`config.mk`:
```
export PLATFORM = ihp-sg13g2
export DESIGN_NAME = keccak_unpadder
export DESIGN_NICKNAME = d
export VERILOG_FILES = /design/src/rtl/keccak_pkg.sv /design/src/rtl/keccak_pad_scan.sv /design/src/rtl/keccak_unpadder.sv
export SDC_FILE = /design/constraint.sdc
export NUM_CORES = 1
export LEC_CHECK = 0
export ABC_CLOCK_PERIOD_IN_PS = 2140
export BUFFER_PORTS_ARGS = -buffer_cell sg13g2_buf_2
export CAP_MARGIN = 20
export CELL_PAD_IN_SITES_DETAIL_PLACEMENT = 1
export CELL_PAD_IN_SITES_GLOBAL_PLACEMENT = 2
export CORE_MARGIN = 25
export CORE_UTILIZATION = 35
export DETAILED_ROUTE_END_ITERATION = 10
export PLACE_DENSITY_LB_ADDON = 0.25
export SLEW_MARGIN = 20
export SYNTH_ARGS = -nofsm -noshare
export SYNTH_HDL_FRONTEND = slang
export SYNTH_HIERARCHICAL = 1
export SYNTH_SLANG_ARGS = --single-unit
```
`constraint.sdc`:
```
create_clock -name clk -period 2.14 [get_ports clk]
set_clock_uncertainty 0.2 [all_clocks]
set_input_delay 0.321 -clock clk [delete_from_list [all_inputs] [get_ports clk]]
set_output_delay 0.321 -clock clk [all_outputs]
set_load 0.01 [all_outputs]
```
`src/rtl/keccak_pkg.sv`:
```
// Shared constants and state encoding for the Keccak unpadder.
// Pad byte values follow the pad10*1 scheme with big-endian byte order.
package keccak_pkg;

    localparam int RATE_BYTES = 72;
    localparam int WORD_BYTES = 8;

    localparam logic [7:0] PAD_FIRST = 8'h01;
    localparam logic [7:0] PAD_LAST  = 8'h80;
    localparam logic [7:0] PAD_BOTH  = 8'h81;

    typedef enum logic [1:0] {
        IDLE  = 2'd0,
        CHECK = 2'd1,
        EMIT  = 2'd2
    } state_t;

endpackage

```
`src/rtl/keccak_pad_scan.sv`:
```
// Combinational pad10*1 scanner: finds message length of a final block.
// err is set when the tail does not form a legal pad.
module keccak_pad_scan
    import keccak_pkg::*;
#(
    parameter int RATE_BITS = 576
) (
    input  logic [RATE_BITS-1:0] block,
    output logic [6:0]           len,
    output logic                 err
);

    localparam int RB = RATE_BITS / 8;

    logic [7:0] tail;
    logic       nz_any;
    logic [6:0] nz_idx;
    logic [7:0] nz_val;

    always_comb begin
        tail   = block[7:0];
        nz_any = 1'b0;
        nz_idx = '0;
        nz_val = '0;
        // Highest-index nonzero byte before the tail must be the 0x01 marker
        for (int j = 0; j < RB - 1; j++) begin
            if (block[RATE_BITS-1-8*j -: 8] != 8'h00) begin
                nz_any = 1'b1;
                nz_idx = 7'(j);
                nz_val = block[RATE_BITS-1-8*j -: 8];
            end
        end
        len = '0;
        err = 1'b1;
        if (tail == PAD_BOTH) begin
            len = 7'(RB - 1);
            err = 1'b0;
        end else if (tail == PAD_LAST && nz_any && nz_val == PAD_FIRST) begin
            len = nz_idx;
            err = 1'b0;
        end
    end

endmodule

```
`src/rtl/keccak_unpadder.sv`:
```
// Receive-side pad10*1 stripper: takes padded rate blocks and streams
// the message back out as words with per-word valid byte counts.
module keccak_unpadder
    import keccak_pkg::*;
#(
    parameter int RATE_BITS = 576,
    parameter int WORD_BITS = 64
) (
    input  logic                 clk,
    input  logic                 rst_n,
    input  logic [RATE_BITS-1:0] in_block,
    input  logic                 in_valid,
    input  logic                 in_last,
    output logic                 in_ready,
    output logic [WORD_BITS-1:0] out_word,
    output logic [3:0]           out_bytes,
    output logic                 out_last,
    output logic                 out_valid,
    input  logic                 out_ready,
    output logic                 pad_err
);

    localparam int RB = RATE_BITS / 8;
    localparam int WB = WORD_BITS / 8;
    localparam int NW = RATE_BITS / WORD_BITS;

    state_t               state;
    state_t               state_n;
    logic [RATE_BITS-1:0] blk;
    logic                 blk_last;
    logic [6:0]           len;
    logic [3:0]           k;
    logic [6:0]           scan_len;
    logic                 scan_err;
    logic [3:0]           last_k;
    logic [6:0]           len_m1;
    logic [6:0]           rem;
    logic [3:0]           nbytes;
    logic [WORD_BITS-1:0] raw;
    logic                 emit;

    keccak_pad_scan #(
        .RATE_BITS (RATE_BITS)
    ) u_scan (
        .block (blk),
        .len   (scan_len),
        .err   (scan_err)
    );

    always_ff @(posedge clk or negedge rst_n) begin
        if (!rst_n) state <= IDLE;
        else        state <= state_n;
    end

    always_comb begin
        state_n = state;
        pad_err = 1'b0;
        case (state)
            IDLE: begin
                if (in_valid && in_ready) state_n = CHECK;
            end
            CHECK: begin
                if (blk_last && scan_err) begin
                    pad_err = 1'b1;
                    state_n = IDLE;
                end else begin
                    state_n = EMIT;
                end
            end
            EMIT: begin
                if (out_ready && k == last_k) state_n = IDLE;
            end
            default: state_n = IDLE;
        endcase
    end

    // in_ready is registered so it stays low through reset and the first cycle
    always_ff @(posedge clk or negedge rst_n) begin
        if (!rst_n) begin
            blk      <= '0;
            blk_last <= 1'b0;
            len      <= '0;
            k        <= '0;
            in_ready <= 1'b0;
        end else begin
            in_ready <= (state_n == IDLE);
            if (state == IDLE && in_valid && in_ready) begin
                blk      <= in_block;
                blk_last <= in_last;
            end
            if (state == CHECK) begin
                len <= blk_last ? scan_len : 7'(RB);
                k   <= '0;
            end else if (state == EMIT && out_ready) begin
                k <= k + 4'd1;
            end
        end
    end

    assign emit   = (state == EMIT);
    assign len_m1 = len - 7'd1;
    assign last_k = (len == '0) ? '0 : 4'(len_m1 / 7'(WB));
    assign rem    = len - 7'(32'(k) * WB);
    assign nbytes = (rem >= 7'(WB)) ? 4'(WB) : rem[3:0];

    always_comb begin
        raw = '0;
        for (int i = 0; i < NW; i++) begin
            if (k == 4'(i)) raw = blk[RATE_BITS-1-WORD_BITS*i -: WORD_BITS];
        end
    end

    always_comb begin
        out_word  = '0;
        out_bytes = '0;
        out_last  = 1'b0;
        out_valid = emit;
        if (emit) begin
            out_bytes = nbytes;
            out_last  = blk_last && (k == last_k);
            for (int i = 0; i < WB; i++) begin
                if (4'(i) < nbytes)
                    out_word[WORD_BITS-1-8*i -: 8] = raw[WORD_BITS-1-8*i -: 8];
            end
        end
    end

endmodule

```
==> metrics.yaml <==
run_status:
  outcome: "finished with violations"
  violations: "fanout limit, setup timing"
sta:
  period_share_pct: 151
  finalCriticalPeriod_ns: 3.23
  hold_slack_ns: 0.126
  fin_ws_ns: -1.09
  slew_headroom_pct: 82.8
  rsz0062_at_grt: "true"
  worst_slew_pin_slew_ns: 0.430
  setup_viol: 78
  max_freq_mhz: 310
  final-hold-violation-count: 0
  slew_violations: 0
  drv_fanout: 1
floorplan:
  die_x_um: 463
  rows: 108
  n_tap_cell: 0
  dieHeight_um: 463
  die-area_um2: 214000
  ios: 653
  start_util_pct: 35.5
  core_area_um2: 168000
placement:
  port_buffers: 652
  post_dp_cell_area_um2: 76400
  hpwl_um: 230000
  routabilityCongestion: 0.631
grt:
  first_global_vias: 40056
  grt_use_total_pct: 16.9
  antenna_found_initial: 0
  grt_max_degree: 17
  overflow: 0
  grt_pass1_wl_um: 387000
clock_tree:
  clk_latency_ns: 0.35
  cts.sinks: 591
  cts_buffers: 91
  clk_transition_reported_paths_ns: 0.03
  h-tree-depth: 4
  clk_path_buf_depth: 3
  ctsRootBufferMaster: "buf_16"
  cts_tree: "done"
cells_and_area:
  area_delta_synth_final_pct: 57.8
  finalInstanceArea_um2: 94100
  drive_above_1_share_pct: 22.6
  nFillCells: 10821
  n_antenna_cell: 0
  layout.nets: 6548
  final_util_pct: 56.0
worst_setup_path:
  cpLargestDelayFamily: "simple AND/OR/NAND/NOR gates"
  crit_path_end_kind: "output pin"
  required_ns: 1.62
  cpPeakStageDelay_ns: 0.26
  crit_chain: "nor4_1, buf_2, nand4_1, or2_1, nor4_1, a21oi_1, o21ai_1, a21oi_1, buf_2, o21ai_1, o21ai_1, nand3_1, buf_4, nand2_2, nor2_2, buf_2"
  r2r_start: "blk[135]"
  cp_max_fo: 3
  critPathLaunchType: "flip-flop"
  crit_start: "blk[505]"
  path_class: "reg -> out"
  slowest_stage: "nor4_1"
  crit_buf_inv: 4
  crit_arrival_ns: 2.70
min_path:
  hp-class: "reg -> reg"
  worst_hold_startpoint: "len[2]"
synth:
  ys_types: 39
  ys_seq_area_share_pct: 48.6
  synthTopCellsByArea: "dfrbpq_1 49%, mux2_1 18%, a22oi_1 3.7%"
  synth-seq-cells: 591
  synth_top_area_share_pct: 48.6
  synth_area_per_cell_um2: 19.1
  postSynthCellCount: 3129
  yosys.area.top_type: "dfrbpq_1"
  synthesis.nets: 3710
  synth_warnings: 4
  netlist_area_um2: 59600
drt:
  wire_per_inst_um: 49.0
  vias: 40570
  drt_iter0_markers: 3993
  metal2_length_um: 140000
  antenna_left: 0
  wl_metal4_um: 25300
  drt_wl_total_um: 292000
  routed_via_density: 6.79
  dr.pass1.iters: 5
  metal3_length_um: 127000
  top_layer_used: "Metal5"
  drcViolationCount: 0
power:
  leakage_nw: 4900
  power_density_nw_per_um2: 651
  ir_drop_mv: 11.9
flow_run:
  maxCapViolations: 0
registers in the layout (all words and copies together), names as in the netlist:
register and flops:
blk 576, len 7, k 4, state 2
blk_last 1, in_ready 1
area by class of cell:
cell class	count	area, µm²	share of cell area, %
repair buffers	2963	32400	34.4
flip-flops and latches	591	29000	30.8
multi-input cells	2246	27900	29.7
clock buffers	97	4400	4.68
inverters	74	419	0.445
clock inverters	1	5.44	0.00579
what timing repair did:
item	4_1_cts	5_1_grt
hold buffers	579	0
pin swaps	163	134
setup buffers	85	67
endpoints found under the hold margin	583	0
endpoints found under the setup margin	79	79
gates resized for setup	248	149
cells in the mapped netlist (all sizes together):
cell type,number
dfrbpq,591
mux2,577
buf,218
a22oi,204
nand2,176
nor2,167
nor4,167
o21ai,136
a21oi,134
nand4,111
nor3,101
a221oi,98
inv,74
and2,66
nand3,64
nand2b,41
or4,40
or2,33
a21o,29
nor2b,26
and3,22
nand3b,17
or3,17
and4,15
xor2,4
xnor2,1
cells in the final DEF, fill, tap and decap left out, types with 22 or more instances in the layout:
cell | netlist | routed
a21o_1 | 29 | 29
a21oi_1 | 133 | 129
a221oi_1 | 98 | 98
a22oi_1 | 204 | 204
and2_1 | 66 | 61
and3_1 | 22 | 22
buf_1 | 52 | 1289
buf_16 | 1 | 148
buf_2 | 48 | 886
buf_4 | 90 | 56
buf_8 | 27 | 102
dfrbpq_1 | 591 | 582
dlygate4sd3_1 | 0 | 579
inv_1 | 73 | 72
mux2_1 | 576 | 576
nand2_1 | 174 | 160
nand2b_1 | 41 | 41
nand3_1 | 64 | 64
nand4_1 | 111 | 111
nor2_1 | 164 | 110
nor2_2 | 3 | 57
nor2b_1 | 26 | 22
nor3_1 | 98 | 92
nor4_1 | 133 | 122
nor4_2 | 34 | 45
o21ai_1 | 136 | 136
or2_1 | 32 | 32
or4_1 | 40 | 40
power breakdown:
group,internal [W],switching [W]
Clock,0.00658,0.00364
Sequential,0.0220,0.00224
Combinational,0.0119,0.0149
Total,0.0405,0.0208
tightest hold or removal path, cell delays in order, from the launching register on:
cell and delay (ns):
dfrbpq_2 0.20, nand2_1 0.04, o21ai_1 0.04
layer usage:
layer   vias to the layer above  global-route usage, %
Metal3                     2263                   26.4
Metal2                    20186                   40.5
Metal5                        -                 0.0220
Metal4                       64                   2.14
Metal1                    18057                      -
kinds of logic after synthesis:
family	share of synthesized area [%]
compound gates	10.8
xor+xnor	0.122
buf+inv	5.38
flops	48.6
mux	17.6
simple gates	17.5
stage by stage:
step	power (W)	worst slack (ns)	instances	setup TNS, ns
after global routing	0.0632	-1.31	5972	-37.22
after CTS	0.0587	-1.09	5939	-26.49
after floorplan	0.0328	-0.145	3129	-0.418
final	0.0613	-1.09	5972	-24.68
after detailed placement	0.0465	-0.776	5201	-6.48
after global placement	0.0461	-0.781	5200	-6.27
path summary, 6_finish.rpt:
check                      endpoint  slack [ns]  depth (start not counted)
max                         pad_err       -1.09                         16
min                          len[2]        0.13                          2
max reg2reg                  len[4]       -0.85                         21
min reg2reg                  len[2]        0.13                          2
max in group asynchronous  blk[544]        0.48                          6
min in group asynchronous  blk[502]        0.45                          2
Note: power is estimated with default switching activity, not from simulation.
